Note: the PDK is modified. The flow below ran on IHP SG13G2 with a modified .lib file, in which the cells' delays, pin capacitances and power were randomly rescaled. The results are therefore not those of the original IHP SG13G2. The other PDK files (.lef, .gds, wire RC) are unchanged.

<file path="config.mk">
export PLATFORM = ihp-sg13g2
export DESIGN_NAME = stack_arith_unit
export DESIGN_NICKNAME = d
export VERILOG_FILES = /design/src/rtl/stack_arith_unit.sv
export SDC_FILE = /design/constraint.sdc
export NUM_CORES = 1
export LEC_CHECK = 0
export ABC_AREA = 0
export ABC_CLOCK_PERIOD_IN_PS = 3900
export BUFFER_PORTS_ARGS = -buffer_cell sg13g2_buf_2
export CORE_ASPECT_RATIO = 1.1
export CORE_MARGIN = 17
export CORE_UTILIZATION = 30
export CTS_CLUSTER_DIAMETER = 50
export CTS_CLUSTER_SIZE = 8
export DETAILED_ROUTE_END_ITERATION = 10
export LIB_FILES = /design/modified/sg13g2_stdcell_typ_1p20V_25C.lib
export SLEW_MARGIN = 30
export SYNTH_ARGS = -nofsm -noshare
export SYNTH_HDL_FRONTEND = slang
export SYNTH_SLANG_ARGS = --single-unit
</file>
<file path="constraint.sdc">
create_clock -name clk -period 3.9 [get_ports clk]
set_input_delay 0.585 -clock clk [delete_from_list [all_inputs] [get_ports clk]]
set_output_delay 0.585 -clock clk [all_outputs]
set_load 0.03 [all_outputs]
</file>
<file path="src/rtl/stack_arith_unit.sv">
// Signed multi-cycle arithmetic unit for the stack datapath: one-step ADD/SUB,
// shift-add MUL and restoring DIV on operand magnitudes, sign applied on completion.
module stack_arith_unit #(
    parameter int WIDTH = 8
) (
    input  logic             clk,
    input  logic             reset,
    input  logic             start,
    input  logic [1:0]       op,
    input  logic [WIDTH-1:0] in1,
    input  logic [WIDTH-1:0] in2,
    output logic [WIDTH-1:0] result,
    output logic             carryOut,
    output logic             div_zero,
    output logic             busy,
    output logic             done,
    output logic [1:0]       state_dbg
);
    // Handshake: start is accepted only on an edge where busy = 0; done is a one-cycle
    // pulse with result valid, and start may already be high in that cycle for the next op.

    localparam logic [1:0] OP_ADD = 2'b00;
    localparam logic [1:0] OP_SUB = 2'b01;
    localparam logic [1:0] OP_MUL = 2'b10;
    localparam logic [2*WIDTH-1:0] HALF_WIDE = (2*WIDTH)'(1) << (WIDTH-1);
    localparam logic [WIDTH-1:0]   HALF      = WIDTH'(1) << (WIDTH-1);
    localparam logic [3:0]         LAST_ITER = 4'(WIDTH-1);

    typedef enum logic [1:0] {
        IDLE   = 2'd0,
        CALC   = 2'd1,
        FINISH = 2'd2
    } state_t;

    state_t state, state_next;

    logic [1:0]         op_q;
    logic [WIDTH-1:0]   a_q, b_q, b_mag, mplier, quot, rem;
    logic [2*WIDTH-1:0] acc, mcand;
    logic [3:0]         cnt;

    logic [WIDTH-1:0]   in1_mag, in2_mag, rem_diff, prod_s, quot_s;
    logic [WIDTH:0]     rem_shift, sum, dif;
    logic               rem_ge, neg, mul_ovf;

    assign busy      = (state != IDLE);
    assign state_dbg = state;

    always_comb begin
        in1_mag   = in1[WIDTH-1] ? -in1 : in1;
        in2_mag   = in2[WIDTH-1] ? -in2 : in2;
        rem_shift = {rem, quot[WIDTH-1]};
        rem_ge    = (rem_shift >= {1'b0, b_mag});
        rem_diff  = rem_shift[WIDTH-1:0] - b_mag;
        sum       = {1'b0, a_q} + {1'b0, b_q};
        dif       = {1'b0, a_q} - {1'b0, b_q};
        neg       = a_q[WIDTH-1] ^ b_q[WIDTH-1];
        prod_s    = neg ? -acc[WIDTH-1:0] : acc[WIDTH-1:0];
        quot_s    = neg ? -quot : quot;
        // A negative product may reach -2^(WIDTH-1); a positive one stops one short.
        mul_ovf   = neg ? (acc > HALF_WIDE) : (acc >= HALF_WIDE);
    end

    always_ff @(posedge clk) begin
        if (reset) state <= IDLE;
        else       state <= state_next;
    end

    always_comb begin
        state_next = state;
        case (state)
            IDLE: begin
                if (start) begin
                    if (op == OP_MUL || (op != OP_ADD && op != OP_SUB && in2 != '0))
                        state_next = CALC;
                    else
                        state_next = FINISH;
                end
            end
            CALC:    if (cnt == LAST_ITER) state_next = FINISH;
            FINISH:  state_next = IDLE;
            default: state_next = IDLE;
        endcase
    end

    always_ff @(posedge clk) begin
        if (reset) begin
            op_q     <= '0;
            a_q      <= '0;
            b_q      <= '0;
            b_mag    <= '0;
            mplier   <= '0;
            quot     <= '0;
            rem      <= '0;
            acc      <= '0;
            mcand    <= '0;
            cnt      <= '0;
            result   <= '0;
            carryOut <= 1'b0;
            div_zero <= 1'b0;
            done     <= 1'b0;
        end else begin
            done <= 1'b0;
            case (state)
                IDLE: begin
                    if (start) begin
                        op_q   <= op;
                        a_q    <= in1;
                        b_q    <= in2;
                        b_mag  <= in2_mag;
                        mplier <= in2_mag;
                        quot   <= in1_mag;
                        rem    <= '0;
                        acc    <= '0;
                        mcand  <= {{WIDTH{1'b0}}, in1_mag};
                        cnt    <= '0;
                    end
                end
                CALC: begin
                    cnt <= cnt + 4'd1;
                    if (op_q == OP_MUL) begin
                        if (mplier[0]) acc <= acc + mcand;
                        mcand  <= mcand << 1;
                        mplier <= mplier >> 1;
                    end else begin
                        // quot doubles as the dividend shift register; quotient bits fill from the right.
                        rem  <= rem_ge ? rem_diff : rem_shift[WIDTH-1:0];
                        quot <= {quot[WIDTH-2:0], rem_ge};
                    end
                end
                FINISH: begin
                    done     <= 1'b1;
                    cnt      <= '0;
                    carryOut <= 1'b0;
                    div_zero <= 1'b0;
                    case (op_q)
                        OP_ADD: begin
                            result   <= sum[WIDTH-1:0];
                            carryOut <= sum[WIDTH];
                        end
                        OP_SUB: begin
                            result   <= dif[WIDTH-1:0];
                            carryOut <= dif[WIDTH];
                        end
                        OP_MUL: begin
                            result   <= prod_s;
                            carryOut <= mul_ovf;
                        end
                        default: begin
                            if (b_q == '0) begin
                                result   <= '0;
                                div_zero <= 1'b1;
                            end else begin
                                result   <= quot_s;
                                carryOut <= !neg && (quot == HALF);
                            end
                        end
                    endcase
                end
                default: ;
            endcase
        end
    end

endmodule

</file>
<file path="ihp-sg13g2_excerpts/config.mk">
# From ihp-sg13g2/config.mk (excerpt)
# A value set with ?= is a default, which the design's own settings replace.
export DONT_USE_CELLS += \
sg13g2_lgcp_1 \
sg13g2_sighold \
sg13g2_slgcp_1 \
sg13g2_dfrbp_2
export CORE_MARGIN ?= 17.5
export PLACE_DENSITY ?= 0.65
export MIN_ROUTING_LAYER    ?= Metal2
export MAX_ROUTING_LAYER    ?= Metal5
</file>
<file path="ihp-sg13g2_excerpts/tech.lef">
# From ihp-sg13g2/lef/sg13g2_tech.lef (excerpt)
LAYER Metal1
  TYPE ROUTING ;
  DIRECTION HORIZONTAL ;
  PITCH 0.42 ;
  WIDTH 0.16 ;
END Metal1
LAYER Metal2
  TYPE ROUTING ;
  DIRECTION VERTICAL ;
  PITCH 0.48 ;
  WIDTH 0.20 ;
END Metal2
LAYER Metal3
  TYPE ROUTING ;
  DIRECTION HORIZONTAL ;
  PITCH 0.42 ;
  WIDTH 0.20 ;
END Metal3
LAYER Metal4
  TYPE ROUTING ;
  DIRECTION VERTICAL ;
  PITCH 0.48 ;
  WIDTH 0.20 ;
END Metal4
LAYER Metal5
  TYPE ROUTING ;
  DIRECTION HORIZONTAL ;
  PITCH 0.42 ;
  WIDTH 0.20 ;
END Metal5
# From ihp-sg13g2/lef/sg13g2_stdcell.lef (excerpt)
SITE CoreSite
  CLASS CORE ;
  SIZE 0.48 BY 3.78 ;
END CoreSite
</file>
<file path="ihp-sg13g2_excerpts/setRC.tcl">
# From ihp-sg13g2/setRC.tcl (excerpt)
# Resistance in kohm and capacitance in pF, per um of wire. Final timing uses extracted values instead.
set_layer_rc -layer Metal2 -resistance 2.53519E-03 -capacitance 1.69121E-04
set_layer_rc -layer Metal3 -resistance 1.54329E-03 -capacitance 1.82832E-04
set_layer_rc -layer Metal4 -resistance 6.31424E-04 -capacitance 1.66454E-04
set_layer_rc -layer Metal5 -resistance 6.84051E-04 -capacitance 8.57431E-05
set_wire_rc -signal -resistance 2.07259E-03 -capacitance 1.73072E-04
set_wire_rc -clock -resistance 2.48603E-03 -capacitance 1.44812E-04
</file>
<file path="ihp-sg13g2_excerpts/modified/cells.lib">
/* modified .lib: these are not the original PDK's values */
/* An excerpt, not the whole library; the values are the modified ones that the flow read. It holds,
   for a selection of cell families, the type with the most instances after synthesis (run 1). Some
   cells of the worst setup path after synthesis (run 1) are included. Some of that path's arcs have
   their delay table, with only the index points near the path's slews and loads. Of an arc's
   conditions, only those that set its delay on the path are kept. The other tables are samples, cut
   to their first index points. Everything else is left out. */
/* /design/modified/sg13g2_stdcell_typ_1p20V_25C.lib (modified) */
library (sg13g2_stdcell_typ_1p20V_25C) {
  delay_model : table_lookup;
  capacitive_load_unit (1,pf);
  leakage_power_unit : "1pW";
  time_unit : "1ns";
  voltage_unit : "1V";
  nom_voltage : 1.2;
  power_lut_template (POWER_7x7ds1) {
    variable_1 : input_transition_time;
    variable_2 : total_output_net_capacitance;
  }
  lu_table_template (TIMING_DELAY_7x7ds1) {
    variable_1 : input_net_transition;
    variable_2 : total_output_net_capacitance;
  }
  power_lut_template (passive_POWER_7x1ds1) {
    variable_1 : input_transition_time;
  }
  cell (sg13g2_a21o_2) {
    area : 14.5152;
    pin (X) {
      direction : "output";
      function : "((A1*A2)+B1)";
      max_capacitance : 0.6;
      timing () {
        related_pin : "A2";
        timing_sense : positive_unate;
        timing_type : combinational;
        when : "!B1";
        cell_fall (TIMING_DELAY_7x7ds1) {
          index_1 ("0.0186, 0.0966");
          index_2 ("0.001, 0.0468, 0.078");
          values ( \
            "0.10809, 0.174657, 0.206806", \
            "0.135661, 0.202279, 0.234645" \
          );
        }
      }
    }
    pin (A1) {
      direction : "input";
      capacitance : 0.0031886;
    }
    pin (A2) {
      direction : "input";
      capacitance : 0.00318162;
    }
    pin (B1) {
      direction : "input";
      capacitance : 0.00302338;
    }
  }
  cell (sg13g2_a21oi_1) {
    area : 9.072;
    cell_leakage_power : 148.82;
    pin (Y) {
      direction : "output";
      function : "!((A1*A2)+B1)";
      max_capacitance : 0.3;
      internal_power () {
        related_pin : "B1";
        rise_power (POWER_7x7ds1) {
          index_1 ("0.0186, 0.0966, 0.174");
          index_2 ("0.001, 0.0234");
          values ( \
            "0.00169768, 0.0020364", \
            "0.00165268, 0.00184801", \
            "0.00176926, 0.00179006" \
          );
        }
      }
    }
    pin (A1) {
      direction : "input";
      capacitance : 0.00331531;
    }
    pin (A2) {
      direction : "input";
      capacitance : 0.00335444;
    }
    pin (B1) {
      direction : "input";
      capacitance : 0.00316612;
    }
  }
  cell (sg13g2_and2_1) {
    area : 9.072;
    cell_leakage_power : 258.707;
    pin (X) {
      direction : "output";
      function : "(A*B)";
      max_capacitance : 0.3;
    }
    pin (A) {
      direction : "input";
      capacitance : 0.0021866;
    }
    pin (B) {
      direction : "input";
      capacitance : 0.00218106;
    }
  }
  cell (sg13g2_and2_2) {
    area : 10.8864;
    pin (X) {
      direction : "output";
      function : "(A*B)";
      max_capacitance : 0.6;
      timing () {
        related_pin : "B";
        timing_sense : positive_unate;
        timing_type : combinational;
        cell_fall (TIMING_DELAY_7x7ds1) {
          index_1 ("0.0186, 0.0966, 0.174");
          index_2 ("0.001, 0.0468");
          values ( \
            "0.0819467, 0.153088", \
            "0.125561, 0.197657", \
            "0.156452, 0.230783" \
          );
        }
      }
    }
    pin (A) {
      direction : "input";
      capacitance : 0.00218323;
    }
    pin (B) {
      direction : "input";
      capacitance : 0.00219577;
    }
  }
  cell (sg13g2_buf_1) {
    area : 7.2576;
    cell_leakage_power : 227.253;
    pin (X) {
      direction : "output";
      function : "A";
      max_capacitance : 0.3;
    }
    pin (A) {
      direction : "input";
      capacitance : 0.00235393;
    }
  }
  cell (sg13g2_buf_16) {
    area : 45.36;
    pin (X) {
      direction : "output";
      function : "A";
      max_capacitance : 4.8;
      timing () {
        related_pin : "A";
        timing_sense : positive_unate;
        timing_type : combinational;
        cell_fall (TIMING_DELAY_7x7ds1) {
          index_1 ("0.0186, 0.0966, 0.174");
          index_2 ("0.001, 0.3744");
          values ( \
            "0.0403987, 0.0829184", \
            "0.0641005, 0.107448", \
            "0.0798374, 0.124492" \
          );
        }
      }
    }
    pin (A) {
      direction : "input";
      capacitance : 0.0177319;
    }
  }
  cell (sg13g2_dfrbpq_1) {
    area : 48.9888;
    cell_leakage_power : 893.403;
    pin (Q) {
      direction : "output";
      function : "IQ";
      max_capacitance : 0.3;
      timing () {
        related_pin : "CLK";
        timing_sense : non_unate;
        timing_type : rising_edge;
        cell_fall (TIMING_DELAY_7x7ds1) {
          index_1 ("0.0186, 0.0966");
          index_2 ("0.001, 0.0234");
          values ( \
            "0.0971996, 0.131744", \
            "0.120893, 0.155517" \
          );
        }
      }
    }
    pin (CLK) {
      direction : "input";
      capacitance : 0.0034344;
      internal_power () {
        rise_power (passive_POWER_7x1ds1) {
          index_1 ("0.0186, 0.0966");
          values ( \
            "0.0082851, 0.00799537" \
          );
        }
      }
    }
    pin (D) {
      direction : "input";
      capacitance : 0.00176033;
    }
    pin (RESET_B) {
      direction : "input";
      capacitance : 0.00630746;
    }
    ff (IQ,IQN) {
      clear : "RESET_B'";
      clocked_on : "CLK";
      next_state : "D";
    }
  }
  cell (sg13g2_inv_1) {
    area : 5.4432;
    cell_leakage_power : 80.0141;
    pin (Y) {
      direction : "output";
      function : "!(A)";
      max_capacitance : 0.3;
      timing () {
        related_pin : "A";
        timing_sense : negative_unate;
        timing_type : combinational;
        cell_rise (TIMING_DELAY_7x7ds1) {
          index_1 ("0.0186, 0.0966");
          index_2 ("0.001, 0.0234, 0.039");
          values ( \
            "0.0201534, 0.083199, 0.125574", \
            "0.0390367, 0.124831, 0.168895" \
          );
        }
      }
    }
    pin (A) {
      direction : "input";
      capacitance : 0.00260938;
    }
  }
  cell (sg13g2_mux2_1) {
    area : 18.144;
    cell_leakage_power : 468.044;
    pin (X) {
      direction : "output";
      function : "(!S*A0)+(S*A1)";
      max_capacitance : 0.3;
      timing () {
        related_pin : "S";
        timing_sense : negative_unate;
        timing_type : combinational;
        when : "(A0 * !A1)";
        cell_rise (TIMING_DELAY_7x7ds1) {
          index_1 ("0.0186, 0.0966");
          index_2 ("0.001, 0.0234");
          values ( \
            "0.0889827, 0.142299", \
            "0.114625, 0.168021" \
          );
        }
      }
    }
    pin (A0) {
      direction : "input";
      capacitance : 0.00233566;
    }
    pin (A1) {
      direction : "input";
      capacitance : 0.00242307;
    }
    pin (S) {
      direction : "input";
      capacitance : 0.00424226;
    }
  }
  cell (sg13g2_nand2_1) {
    area : 7.2576;
    cell_leakage_power : 173.053;
    pin (Y) {
      direction : "output";
      function : "!(A*B)";
      max_capacitance : 0.3;
      internal_power () {
        related_pin : "B";
        rise_power (POWER_7x7ds1) {
          index_1 ("0.0186, 0.0966, 0.174");
          index_2 ("0.001, 0.0234, 0.039");
          values ( \
            "0.00260868, 0.00280599, 0.00277299", \
            "0.00240467, 0.00262394, 0.00263089", \
            "0.00256025, 0.00254147, 0.0025911" \
          );
        }
      }
    }
    pin (A) {
      direction : "input";
      capacitance : 0.0034054;
    }
    pin (B) {
      direction : "input";
      capacitance : 0.00351418;
    }
  }
  cell (sg13g2_nand4_1) {
    area : 10.8864;
    pin (Y) {
      direction : "output";
      function : "!(A*B*C*D)";
      max_capacitance : 0.3;
      timing () {
        related_pin : "B";
        timing_sense : negative_unate;
        timing_type : combinational;
        cell_fall (TIMING_DELAY_7x7ds1) {
          index_1 ("0.0186, 0.0966");
          index_2 ("0.001, 0.0234");
          values ( \
            "0.0519929, 0.181915", \
            "0.0708863, 0.205294" \
          );
        }
      }
    }
    pin (A) {
      direction : "input";
      capacitance : 0.00338782;
    }
    pin (B) {
      direction : "input";
      capacitance : 0.0035522;
    }
    pin (C) {
      direction : "input";
      capacitance : 0.0035743;
    }
    pin (D) {
      direction : "input";
      capacitance : 0.00353922;
    }
  }
  cell (sg13g2_nor2_1) {
    area : 7.2576;
    cell_leakage_power : 89.5574;
    pin (Y) {
      direction : "output";
      function : "!(A+B)";
      max_capacitance : 0.3;
    }
    pin (A) {
      direction : "input";
      capacitance : 0.00352719;
    }
    pin (B) {
      direction : "input";
      capacitance : 0.00338611;
    }
  }
  cell (sg13g2_nor3_2) {
    area : 16.3296;
    pin (Y) {
      direction : "output";
      function : "!(A+B+C)";
      max_capacitance : 0.6;
      timing () {
        related_pin : "A";
        timing_sense : negative_unate;
        timing_type : combinational;
        cell_rise (TIMING_DELAY_7x7ds1) {
          index_1 ("0.0186, 0.0966, 0.174");
          index_2 ("0.001, 0.0468, 0.078");
          values ( \
            "0.0516671, 0.20314, 0.304753", \
            "0.0702189, 0.223385, 0.325366", \
            "0.0812335, 0.23947, 0.341481" \
          );
        }
      }
    }
    pin (A) {
      direction : "input";
      capacitance : 0.00668124;
    }
    pin (B) {
      direction : "input";
      capacitance : 0.00667209;
    }
    pin (C) {
      direction : "input";
      capacitance : 0.00646335;
    }
  }
  cell (sg13g2_o21ai_1) {
    area : 9.072;
    cell_leakage_power : 165.898;
    pin (Y) {
      direction : "output";
      function : "!((A1+A2)*B1)";
      max_capacitance : 0.3;
      timing () {
        related_pin : "A1";
        timing_sense : negative_unate;
        timing_type : combinational;
        cell_fall (TIMING_DELAY_7x7ds1) {
          index_1 ("0.0966, 0.174");
          index_2 ("0.001, 0.0234");
          values ( \
            "0.054177, 0.130651", \
            "0.0665156, 0.152661" \
          );
        }
      }
    }
    pin (A1) {
      direction : "input";
      capacitance : 0.00289953;
    }
    pin (A2) {
      direction : "input";
      capacitance : 0.00287292;
    }
    pin (B1) {
      direction : "input";
      capacitance : 0.00276028;
    }
  }
  cell (sg13g2_or3_1) {
    area : 12.7008;
    cell_leakage_power : 256.038;
    pin (X) {
      direction : "output";
      function : "(A+B+C)";
      max_capacitance : 0.3;
      timing () {
        related_pin : "A";
        timing_sense : positive_unate;
        timing_type : combinational;
        cell_rise (TIMING_DELAY_7x7ds1) {
          index_1 ("0.0186, 0.0966, 0.174");
          index_2 ("0.001, 0.0234");
          values ( \
            "0.0613286, 0.125587", \
            "0.10017, 0.164803", \
            "0.126577, 0.192248" \
          );
        }
      }
    }
    pin (A) {
      direction : "input";
      capacitance : 0.00225698;
    }
    pin (B) {
      direction : "input";
      capacitance : 0.00219904;
    }
    pin (C) {
      direction : "input";
      capacitance : 0.00209068;
    }
  }
  cell (sg13g2_tiehi) {
    area : 7.2576;
    cell_leakage_power : 63.292;
    pin (L_HI) {
      direction : "output";
      function : "1";
    }
  }
  cell (sg13g2_xnor2_1) {
    area : 14.5152;
    cell_leakage_power : 372.005;
    pin (Y) {
      direction : "output";
      function : "!(A^B)";
      max_capacitance : 0.3;
      timing () {
        related_pin : "A";
        timing_sense : non_unate;
        timing_type : combinational;
        cell_rise (TIMING_DELAY_7x7ds1) {
          index_1 ("0.0186, 0.0966");
          index_2 ("0.001, 0.0234");
          values ( \
            "0.0380773, 0.13049", \
            "0.0573565, 0.153008" \
          );
        }
      }
    }
    pin (A) {
      direction : "input";
      capacitance : 0.00477852;
    }
    pin (B) {
      direction : "input";
      capacitance : 0.00432506;
    }
  }
}
</file>
Results with the modified .lib:
# ---- Cells and area after synthesis (run 1), for the excerpt's cell types
# cell count total_area_um2
set synth_cell_usage {}
lappend synth_cell_usage {nand2_1 131 950.7}
lappend synth_cell_usage {a21oi_1 109 988.8}
lappend synth_cell_usage {dfrbpq_1 98 4800.9}
lappend synth_cell_usage {nor2_1 98 711.2}
lappend synth_cell_usage {buf_1 74 537.1}
lappend synth_cell_usage {o21ai_1 72 653.2}
lappend synth_cell_usage {xnor2_1 38 551.6}
lappend synth_cell_usage {inv_1 30 163.3}
lappend synth_cell_usage {and2_1 19 172.4}
lappend synth_cell_usage {mux2_1 9 163.3}
lappend synth_cell_usage {nand4_1 8 87.1}
lappend synth_cell_usage {or3_1 6 76.2}
lappend synth_cell_usage {a21o_2 2 29.0}
lappend synth_cell_usage {and2_2 2 21.8}
lappend synth_cell_usage {buf_16 1 45.4}
lappend synth_cell_usage {nor3_2 1 16.3}
lappend synth_cell_usage {tiehi 1 7.3}
lappend synth_cell_usage {{other types (20)} 233 2690.2}
lappend synth_cell_usage {total 932 12665.8}

# ---- Slew, load and delay along the worst setup path after synthesis (run 1)
# No wires, ideal clock.
dict set report synth_launch {
  path_kind {register to register}
  launch_clock_arrival_ns 0.0000
}
# cell arc edges input_transition_ns load_cap_pF arc_delay_ns
set synth_arcs {}
lappend synth_arcs {dfrbpq_1 {CLK to Q} {rise to fall} 0.0000 0.0174 0.1169}
lappend synth_arcs {buf_16 {A to X} {fall to fall} 0.0388 0.0222 0.0490}
lappend synth_arcs {and2_2 {B to X} {fall to fall} 0.0134 0.0111 0.0947}
lappend synth_arcs {a221oi_1 {B2 to Y} {fall to rise} 0.0362 0.0094 0.1628}
lappend synth_arcs {o21ai_1 {A1 to Y} {rise to fall} 0.1603 0.0121 0.1062}
lappend synth_arcs {a21o_2 {A2 to X} {fall to fall} 0.0758 0.0134 0.1464}
lappend synth_arcs {a221oi_1 {A1 to Y} {fall to rise} 0.0398 0.0136 0.1954}
lappend synth_arcs {nor4_1 {B to Y} {rise to fall} 0.2031 0.0068 0.0820}
lappend synth_arcs {nor3_2 {A to Y} {fall to rise} 0.0563 0.0104 0.0917}
lappend synth_arcs {a21o_2 {B1 to X} {rise to rise} 0.0766 0.0037 0.0754}
lappend synth_arcs {nand4_1 {B to Y} {rise to fall} 0.0228 0.0042 0.0716}
lappend synth_arcs {mux2_1 {S to X} {fall to rise} 0.0647 0.0063 0.1168}
lappend synth_arcs {a21oi_2 {A1 to Y} {rise to fall} 0.0339 0.0018 0.0372}
dict set report synth_path_end {
  arrival_time_ns 1.3462
  required_ns 3.8248
  path_slack_ns 2.4786
}

Results with the modified .lib:
==> key figures, run 1 <==
Timing
  – Final setup fails: 0
  – Relative slew margins: about 84%
  – Period utilization: roughly 40%
  – Worst-margin pin slew: between 400 and 500 ps
  – Max-fanout violation count: 1
  – Fin. max-slew vios: 0
  – Hold Violations, Final: 0
  – RSZ-0062 raised after global routing: no
  – Setup ws final: around 2300 ps
  – Setup TNS: 0 ps
  – Clk_skew: between 3 and 4 ps
  – Fmax: approximately 640 MHz
  – Fin crit period: ~1600 ps
  – Hold_ws: slightly below 200 ps

Setup path
  – Kind of critical path: reg2reg
  – WP data arrival: 1670 ps
  – CP Capture Type: flop
  – Crit Path Max Fanout: 7
  – WP data required: approximately 4000 ps
  – Startpoint types: flop

Die
  – Row count: 56
  – Full die area: between 50000 and 60000 um2
  – # Taps: 0
  – DIE HEIGHT: 250 um
  – Core Footprint: just over 40000 um2
  – Initial Util: a little under a third
  – IO Pins: 35
  – Die Wd: roughly 230 um

Pwr
  – Leakage: 2.01 uW
  – Peak supply drop: between 4 and 5 mV
  – PD cells: 180 nW/um2

Final layout
  – Diodes inserted: 0
  – Register area: between 4000 and 5000 um2
  – Design Area, Final: roughly 14000 um2
  – Fin cells: 1060
  – Area growth, synth to finish: 11.7%
  – Commonest cells after routing, fill and taps aside: 131 x nand2_1, 109 x a21oi_1, 98 x nor2_1, 98 x dfrbpq_1, 98 x tiehi
  – Area of the multi-input gates: 6800 um2
  – Fraction of layout cells with a size suffix above 1: around 7.1%
  – Filler cells: 2765
  – Net count, final: around 1100
  – Most common cell after layout, fill and taps aside: nand2_1

Yosys
  – Syn Inst Count: between 900 and 1000
  – Yosys reg bits: 98
  – Largest cells by area after synthesis: dfrbpq_1 38%, a21oi_1 7.8%, nand2_1 7.5%
  – Mapped cell area: 12700 um2
  – Seq/Total Area, Yosys: a little under two fifths
  – Post-Syn Area per Cell: ~14 um2
  – Synth cell types: 37
  – Synth warn: 1
  – Top cell type's share of synthesized area: around 38%
  – Synth area leader: dfrbpq_1

Placed design
  – RePlAce Congestion: between 0.4 and 0.5
  – Detailed placement HPWL: approximately 20000 um
  – Placed Area: approximately 13000 um2
  – Inst Count DP: 1029
  – Port bufs: 34
  – Placement Setup Slack: about 2300 ps

Global routing
  – Largest net degree at the start of global routing: 17
  – Vias in the first global route: about 6200
  – Global-route wire length before repair: 39800 um
  – Initial antenna violation count: 0
  – Gr ovfl total: 0
  – Gr usage total: 5.87%

Status
  – Status: complete, but fails checks
  – Violated checks: max-fanout violations

Flow run
  – MaxCap Viol Count: 0

Drt
  – Initial DRC count: 452
  – WL/cell: around 23 um
  – DRT Pass-1 Iters: 5
  – Post-DRT Antenna Nets: 0
  – Total number of vias: roughly 6300
  – DRC Markers: 0
  – Vias/cell: slightly below 6
  – Final WL: 24800 um

Clock tree
  – Worst-path clk slew: 20 ps
  – CTS tree: done
  – Hold_buf cts: 0
  – Post-CTS Resized: 0
  – Setup bufs post-CTS: 0
  – Clk buf depth: 2
  – H-tree lvl count: 4
  – CTS Buf Count: 17
  – Clk sinks: just under 100
  – Clock Latency Late Sink: approximately 190 ps
  – CTS root buf: buf_8

Worst hold path
  – Hold WC Path Type: reg2reg
-- flip-flops by register name (all words and copies together), names as in the netlist --
name,flops
a_q,8
acc,16
b_mag,7
b_q,8
carryOut,1
cnt,4
div_zero,1
done,1
mcand,16
mplier,8
op_q,2
quot,8
rem,8
result,8
state_dbg,2
-- worst paths after layout --
kind,slack (ps),to,from,depth (start not counted)
worst max-delay path,2340,acc[15]$_SDFFE_PP0P_,acc[0]$_SDFFE_PP0P_,11
worst min-delay path,200,mplier[3]$_SDFFE_PP0P_,mplier[3]$_SDFFE_PP0P_,2
worst max register to register,2340,acc[15]$_SDFFE_PP0P_,acc[0]$_SDFFE_PP0P_,11
worst min register to register,200,mplier[3]$_SDFFE_PP0P_,mplier[3]$_SDFFE_PP0P_,2
-- per-stage QoR --
stage          total power (uW)  utilization [%]
6_report                   2550             34.2
3_3_place_gp               1430             31.9
2_1_floorplan              1350                -
4_1_cts                    2570             34.2
3_5_place_dp               1440             31.9
5_1_grt                    2650             34.2
-- routing by layer --
layer | share of wire (%) | wire, um | track usage, % | vias to the layer above
Metal1 | - | - | - | 3365
Metal2 | 52 | 13000 | 14.3 | 2796
Metal3 | 44 | 10800 | 9.43 | 161
Metal4 | 4.2 | 1030 | 0.181 | 0
Metal5 | 0 | 0 | 0 | -
-- final cells by class --
| cell class | count | area share [%] |
|---|---|---|
| Clock buffer | 31 | 6.73 |
| Inverter | 31 | 1.21 |
| Multi-Input combinational cell | 712 | 48.1 |
| Sequential cell | 98 | 33.9 |
| Tie cell | 98 | 5.03 |
| Timing Repair Buffer | 90 | 5.05 |
-- kinds of logic (layout without fill, tap and decap cells) --
| family | count (synthesis) | count (layout) | share of synthesized area [%] |
|---|---|---|---|
| and+or+nand+nor | 404 | 404 | 26.6 |
| AOI/OAI and AO/OA | 241 | 241 | 19.1 |
| buffers and inverters | 121 | 152 | 8.37 |
| DFF | 98 | 98 | 37.9 |
| xor gates and xnor gates | 58 | 58 | 6.65 |
| muxes | 9 | 9 | 1.29 |
| other | 1 | 98 | 0.0573 |
-- critical path: stages (launching register included) --
cell      delay (ps)
dfrbpq_1         140
and2_2           130
a221oi_1         180
o21ai_1          120
a21o_2           160
a221oi_1         220
nor4_1            90
nor3_2           110
a21o_2            90
nand4_1           80
mux2_1           120
a21oi_2           50
-- cells in the mapped netlist (all sizes together) --
cell type and n:
dfrbpq 98, or3 6, o21ai 72, nor2 98, mux2 9, nor4 13, nand3b 4, nand2b 23
or4 2, nand2 131, nor3 23, a21o 20, buf 90, nor2b 33, nand3 32, a221oi 24
nand4 8, xnor2 38, and2 21, xor2 20, inv 31, tiehi 1, a21oi 110, or2 8
and3 2, a22oi 15
-- power breakdown --
part	internal (uW)	total [uW]	switching, uW
logic	123	327	204
registers	1070	1110	37.9
clock network	760	1120	353
total	1950	2550	595
No activity file was read; power rests on OpenSTA's default activity.
==> run 2, diff against run 1 <==
--- a/config.mk
+++ b/config.mk
@@ -6,7 +6,7 @@
 export NUM_CORES = 1
 export LEC_CHECK = 0
 export ABC_AREA = 0
-export ABC_CLOCK_PERIOD_IN_PS = 3900
+export ABC_CLOCK_PERIOD_IN_PS = 1600
 export BUFFER_PORTS_ARGS = -buffer_cell sg13g2_buf_2
 export CORE_ASPECT_RATIO = 1.1
 export CORE_MARGIN = 17
==> constraint.sdc (replaced) <==
create_clock -name clk -period 1.6 [get_ports clk]
set_input_delay 0.24 -clock clk [delete_from_list [all_inputs] [get_ports clk]]
set_output_delay 0.24 -clock clk [all_outputs]
set_load 0.03 [all_outputs]
Results with the modified .lib:
==> key figures, run 2 (same netlist as run 1, synthesis figures left out) <==
Status
  – Status: complete, but fails checks (unchanged)
  – Violated checks: max-fanout violations (unchanged)

Global routing
  – Gr ovfl total: 0 (unchanged)
  – Global-route wire length before repair: 40400 um (was 39800 um)
  – Largest net degree at the start of global routing: 17 (unchanged)
  – Vias in the first global route: 6291 (was 6243)
  – Initial antenna violation count: 0 (unchanged)
  – Gr usage total: 5.98% (was 5.87%)

Final layout
  – Net count, final: 1079 (was 1069)
  – Most common cell after layout, fill and taps aside: nand2_1 (unchanged)
  – Fin cells: 1070 (was 1060)
  – Fraction of layout cells with a size suffix above 1: 7.10% (was 7.08%)
  – Area growth, synth to finish: 12.3% (was 11.7%)
  – Diodes inserted: 0 (unchanged)
  – Top Registers: acc (16), mcand (16) (unchanged)
  – Filler cells: 2770 (was 2765)
  – Commonest cells after routing, fill and taps aside: 131 x nand2_1, 109 x a21oi_1, 98 x nor2_1, 98 x dfrbpq_1, 98 x tiehi (unchanged)

Timing
  – Max-fanout violation count: 1 (unchanged)
  – Fmax: 673 MHz (was 640 MHz)
  – Hold_ws: 194 ps (was 197 ps)
  – Period utilization: 92.9% (was 40.1%)
  – Fin. max-slew vios: 0 (unchanged)
  – Final setup fails: 0 (unchanged)
  – Hold Violations, Final: 0 (unchanged)
  – Relative slew margins: 87.0% (was 83.7%)
  – Worst-margin pin slew: 326 ps (was 408 ps)
  – Clk_skew: 3.69 ps (was 3.99 ps)
  – Fin crit period: 1490 ps (was 1560 ps)

Pwr
  – Switching part of the total power: 23.3% (about the same)
  – Peak supply drop: 10.2 mV (was 4.02 mV)
  – PD cells: 437 nW/um2 (was 180 nW/um2)
  – Clock Power Share: 43.7% (was 43.8%)
  – Comb pwr share: 12.9% (was 12.8%)
  – Internal power: 4760 uW (was 1950 uW)
  – Switching Power: 1450 uW (was 595 uW)
  – Flop pwr share: 43.4% (about the same)
  – Leakage: 2.01 uW (about the same)

Die
  – Full die area: 57400 um2 (unchanged)
  – Initial Util: 30.6% (unchanged)
  – # Taps: 0 (unchanged)
  – DIE HEIGHT: 250 um (unchanged)
  – Core Footprint: 41400 um2 (unchanged)
  – Die Wd: 230 um (unchanged)
  – IO Pins: 35 (unchanged)
  – Row count: 56 (unchanged)

Flow run
  – MaxCap Viol Count: 0 (unchanged)

Placed design
  – Detailed placement HPWL: 19600 um (was 19900 um)
  – Inst Count DP: 1038 (was 1029)
  – RePlAce Congestion: 0.483 (was 0.491)
  – Port bufs: 34 (unchanged)

Setup path
  – Kind of critical path: reg2reg (unchanged)
  – WP data arrival: 1600 ps (was 1670 ps)
  – Crit path from: mcand[0]$_SDFFE_PP0P_ (was acc[0]$_SDFFE_PP0P_)
  – Crit Path Max Fanout: 4 (was 7)
  – CP Capture Type: flop (unchanged)
  – Startpoint types: flop (unchanged)
  – WP data required: 1710 ps (was 4010 ps)
  – Reg2Reg Depth: 13 (was 11)
  – RR Startpoint: mcand[0]$_SDFFE_PP0P_ (was acc[0]$_SDFFE_PP0P_)

Worst hold path
  – Hold_sp: op[0] (was mplier[3]$_SDFFE_PP0P_)
  – Hold Path Depth: 3 (was 2)
  – Hold WC Path Type: in2reg (was reg2reg)

Clock tree
  – CTS root buf: buf_8 (unchanged)
  – H-tree lvl count: 4 (unchanged)
  – Clk buf depth: 2 (unchanged)
  – Clk sinks: 98 (unchanged)
  – CTS Buf Count: 17 (unchanged)
  – Clock Latency Late Sink: 190 ps (about the same)
  – Worst-path clk slew: 20 ps (about the same)
  – CTS tree: done (unchanged)

Drt
  – Initial DRC count: 391 (was 452)
  – Total number of vias: 6395 (was 6322)
  – Sum of routed wire segments on Metal2: 13500 um (was 13000 um)
  – DRT Pass-1 Iters: 4 (was 5)
  – Vias/cell: 5.98 (was 5.96)
  – WL/cell: 23.4 um (about the same)
  – Final WL: 25000 um (was 24800 um)
  – Metal4 Wirelength: 695 um (was 1030 um)
  – DRC Markers: 0 (unchanged)
  – WL Metal3: 10800 um (about the same)
  – Post-DRT Antenna Nets: 0 (unchanged)
run 2: changes by cell type in the layout (fill, tap and decap cells not counted):
cell   delta
buf_2     +1
buf_1     +9
run 2: routing by layer:
layer,track usage (%),share of wire [%]
Metal2,15.1,54
Metal3,9.31,43
Metal4,0.00753,2.8
Metal5,0,0.072
run 2: stage by stage:
step           util [%]  area [um2]  setup TNS (ps)  total power (uW)  worst slack (ps)
3_5_place_dp       32.1       13300               0              3500               119
2_1_floorplan         -       13400               0              3300               179
6_report           34.4       14200               0              6210               114
3_3_place_gp       32.1       13300               0              3480               164
5_1_grt            34.4       14200           -5.76              6470             -5.76
4_1_cts            34.4       14200               0              6260               107
run 2: final timing paths:
kind,end,slack (ps)
worst min register to register,mplier[3]$_SDFFE_PP0P_,200
worst max register to register,acc[13]$_SDFFE_PP0P_,110
worst min-delay path,op_q[0]$_SDFFE_PP0P_,190
worst max-delay path,acc[13]$_SDFFE_PP0P_,110
run 2: repair_timing:
item / 4_1_cts / 5_1_grt
resized for setup: 0 / 0
endpoints found under the setup margin: 0 / 2
setup buffers: 0 / 1
hold buffers: 0 / 0
run 2: final cells by class:
type,instances,area [um2],area share [%]
multi-input combinational,712,6800,47.8
sequential,98,4800,33.8
clock buffer,31,953,6.70
timing repair buffer,100,789,5.55
tie,98,711,5.00
inverter,31,171,1.20
run 2: power groups by stage:
stage	Clock (uW)	Combinational, uW	Sequential (uW)
2_1_floorplan	0	632	2670
5_1_grt	2870	891	2710
4_1_cts	2770	794	2690
3_5_place_dp	0	789	2710
3_3_place_gp	0	781	2700
6_report	2710	802	2690
run 2: worst max-delay path, cell delays in order (launching register included):
cell      delay [ps]
dfrbpq_1         130
and2_2           130
a221oi_1          60
buf_2             70
o21ai_1          130
and2_2           170
a221oi_1         100
buf_1             70
nor4_2           140
a21o_1           120
o21ai_1           40
xor2_1            80
or4_1            150
nand3_1           30
==> run 3, diff against run 2 <==
--- a/config.mk
+++ b/config.mk
@@ -10,11 +10,12 @@
 export BUFFER_PORTS_ARGS = -buffer_cell sg13g2_buf_2
 export CORE_ASPECT_RATIO = 1.1
 export CORE_MARGIN = 17
-export CORE_UTILIZATION = 30
+export CORE_UTILIZATION = 62
 export CTS_CLUSTER_DIAMETER = 50
 export CTS_CLUSTER_SIZE = 8
 export DETAILED_ROUTE_END_ITERATION = 10
 export LIB_FILES = /design/modified/sg13g2_stdcell_typ_1p20V_25C.lib
+export PLACE_DENSITY = 0.82
 export SLEW_MARGIN = 30
 export SYNTH_ARGS = -nofsm -noshare
 export SYNTH_HDL_FRONTEND = slang
==> constraint.sdc (replaced) <==
create_clock -name clk -period 1.6 [get_ports clk]
set_input_delay 0.32 -clock clk [delete_from_list [all_inputs] [get_ports clk]]
set_output_delay 0.32 -clock clk [all_outputs]
set_load 0.03 [all_outputs]
Results with the modified .lib:
==> key figures, run 3 (same netlist as run 1, synthesis figures left out) <==
Drt
  – DRT Pass-1 Iters: 5 (was 4)
  – WL/cell: 21.9 um (was 23.4 um)
  – Vias/cell: 6.06 (was 5.98)
  – Final WL: 23600 um (was 25000 um)
  – Total number of vias: 6535 (was 6395)
  – DRC Markers: 0 (unchanged)
  – Initial DRC count: 436 (was 391)
  – Post-DRT Antenna Nets: 0 (unchanged)

Die
  – Die Wd: 170 um (was 230 um)
  – DIE HEIGHT: 184 um (was 250 um)
  – Full die area: 31300 um2 (was 57400 um2)
  – Row count: 39 (was 56)
  – IO Pins: 35 (unchanged)
  – # Taps: 0 (unchanged)
  – Initial Util: 63.3% (was 30.6%)
  – Core Footprint: 20000 um2 (was 41400 um2)

Clock tree
  – CTS root buf: buf_8 (unchanged)
  – Clk sinks: 98 (unchanged)
  – CTS tree: done (unchanged)
  – Clock Latency Late Sink: 180 ps (was 190 ps)
  – Worst-path clk slew: 20 ps (about the same)
  – H-tree lvl count: 4 (unchanged)
  – Clk buf depth: 2 (unchanged)
  – CTS Buf Count: 17 (unchanged)

Timing
  – Worst-margin pin slew: 283 ps (was 326 ps)
  – Relative slew margins: 88.7% (was 87.0%)
  – Fin. max-slew vios: 0 (unchanged)
  – Max-fanout violation count: 1 (unchanged)
  – Setup ws final: 60.4 ps (was 114 ps)
  – Fin crit period: 1540 ps (was 1490 ps)
  – Hold Violations, Final: 0 (unchanged)
  – Clk_skew: 3.48 ps (was 3.69 ps)
  – Hold_ws: 197 ps (was 194 ps)
  – Period utilization: 96.2% (was 92.9%)
  – Fmax: 650 MHz (was 673 MHz)
  – Final setup fails: 0 (unchanged)

Final layout
  – Fraction of layout cells with a size suffix above 1: 7.32% (was 7.10%)
  – Most common cell after layout, fill and taps aside: nand2_1 (unchanged)
  – Area of the multi-input gates: 6810 um2 (was 6800 um2)
  – Net count, final: 1088 (was 1079)
  – Commonest cells after routing, fill and taps aside: 131 x nand2_1, 109 x a21oi_1, 98 x nor2_1, 98 x dfrbpq_1, 98 x tiehi (unchanged)
  – Filler cells: 1004 (was 2770)
  – Top Registers: acc (16), mcand (16) (unchanged)
  – Diodes inserted: 0 (unchanged)
  – Util after Layout: 71.4% (was 34.4%)
  – Fin cells: 1079 (was 1070)
  – Area growth, synth to finish: 12.9% (was 12.3%)
  – Register area: 4800 um2 (unchanged)

Pwr
  – Flop pwr share: 43.3% (was 43.4%)
  – Switching part of the total power: 23.2% (was 23.3%)
  – Internal power: 4770 uW (was 4760 uW)
  – Clock Power Share: 43.7% (about the same)
  – Leakage: 0.573 uW (was 2.01 uW)
  – Power Total: 6210 uW (about the same)
  – Peak supply drop: 12.3 mV (was 10.2 mV)
  – Comb pwr share: 13.0% (was 12.9%)
  – Switching Power: 1440 uW (was 1450 uW)
  – PD cells: 435 nW/um2 (was 437 nW/um2)

Setup path
  – Crit Path Max Fanout: 8 (was 4)
  – Startpoint types: flop (unchanged)
  – CP Capture Type: flop (unchanged)
  – Crit path from: acc[1]$_SDFFE_PP0P_ (was mcand[0]$_SDFFE_PP0P_)
  – RR Startpoint: acc[1]$_SDFFE_PP0P_ (was mcand[0]$_SDFFE_PP0P_)
  – WP data required: 1710 ps (about the same)
  – WP data arrival: 1650 ps (was 1600 ps)
  – Kind of critical path: reg2reg (unchanged)

Global routing
  – Gr usage total: 10.5% (was 5.98%)
  – Initial antenna violation count: 0 (unchanged)
  – Global-route wire length before repair: 38600 um (was 40400 um)
  – Largest net degree at the start of global routing: 17 (unchanged)
  – Gr ovfl total: 0 (unchanged)
  – Vias in the first global route: 6351 (was 6291)

Placed design
  – Port bufs: 34 (unchanged)
  – RePlAce Congestion: 0.530 (was 0.483)
  – Placement Setup Slack: 64.7 ps (was 119 ps)
  – Inst Count DP: 1040 (was 1038)
  – Detailed placement HPWL: 18200 um (was 19600 um)

Worst hold path
  – Hold WC Path Type: reg2reg (was in2reg)
  – Hold_sp: b_mag[7]$_SDFFE_PP0P_ (was op[0])

Status
  – Violated checks: max-fanout violations (unchanged)
  – Status: complete, but fails checks (unchanged)

Flow run
  – MaxCap Viol Count: 0 (unchanged)
[run 3: final cells by class]
type | count | area share, %
multi-input cells | 712 | 47.6
flip-flops and latches | 98 | 33.6
clock buffers | 31 | 6.66
repair buffers | 109 | 6.00
tie cells | 98 | 4.97
inverters | 31 | 1.19
[run 3: worst max-delay path: stages, from the launching register on]
cell      delay [ps]
dfrbpq_1         150
or2_1            110
a221oi_1         120
buf_2             70
o21ai_1           50
buf_2             60
a21o_2           140
a221oi_1         230
nor4_1           100
nor3_2           110
a21o_2            90
nand4_1           80
mux2_1           120
a21oi_2           40
[run 3: routing by layer]
layer,vias to the layer above,wire (um),GRT usage (%)
Metal1,3406,-,-
Metal2,2891,12600,27.6
Metal3,231,9770,15.7
Metal4,7,1210,0.0576
Metal5,-,80,0
[run 3: path summary, 6_finish.rpt]
check	depth (start not counted)	slack [ps]	end
worst min-delay path	2	200	b_mag[7]$_SDFFE_PP0P_
worst min register to register	2	200	b_mag[7]$_SDFFE_PP0P_
worst max-delay path	13	60	acc[15]$_SDFFE_PP0P_
worst max register to register	13	60	acc[15]$_SDFFE_PP0P_
[run 3: metrics by stage]
stage               cell area, um2  setup TNS [ps]
finish                       14300               0
global placement             13300               0
detailed placement           13300               0
floorplan                    13400               0
CTS                          14200               0
global route                 14300           -6.29
[run 3: what timing repair did]
action / 4_1_cts / 5_1_grt
gates resized for setup: 0 / 1
hold buffers: 0 / 0
endpoints found under the hold margin: 0 / 0
setup buffers: 0 / 8
setup endpoints to repair: 0 / 5
[run 3: power groups by stage]
stage / logic [uW] / registers, uW / clock network [uW]
2_1_floorplan: 632 / 2670 / 0
3_3_place_gp: 764 / 2700 / 0
3_5_place_dp: 779 / 2700 / 0
4_1_cts: 786 / 2690 / 2740
5_1_grt: 897 / 2700 / 2840
6_report: 808 / 2690 / 2710
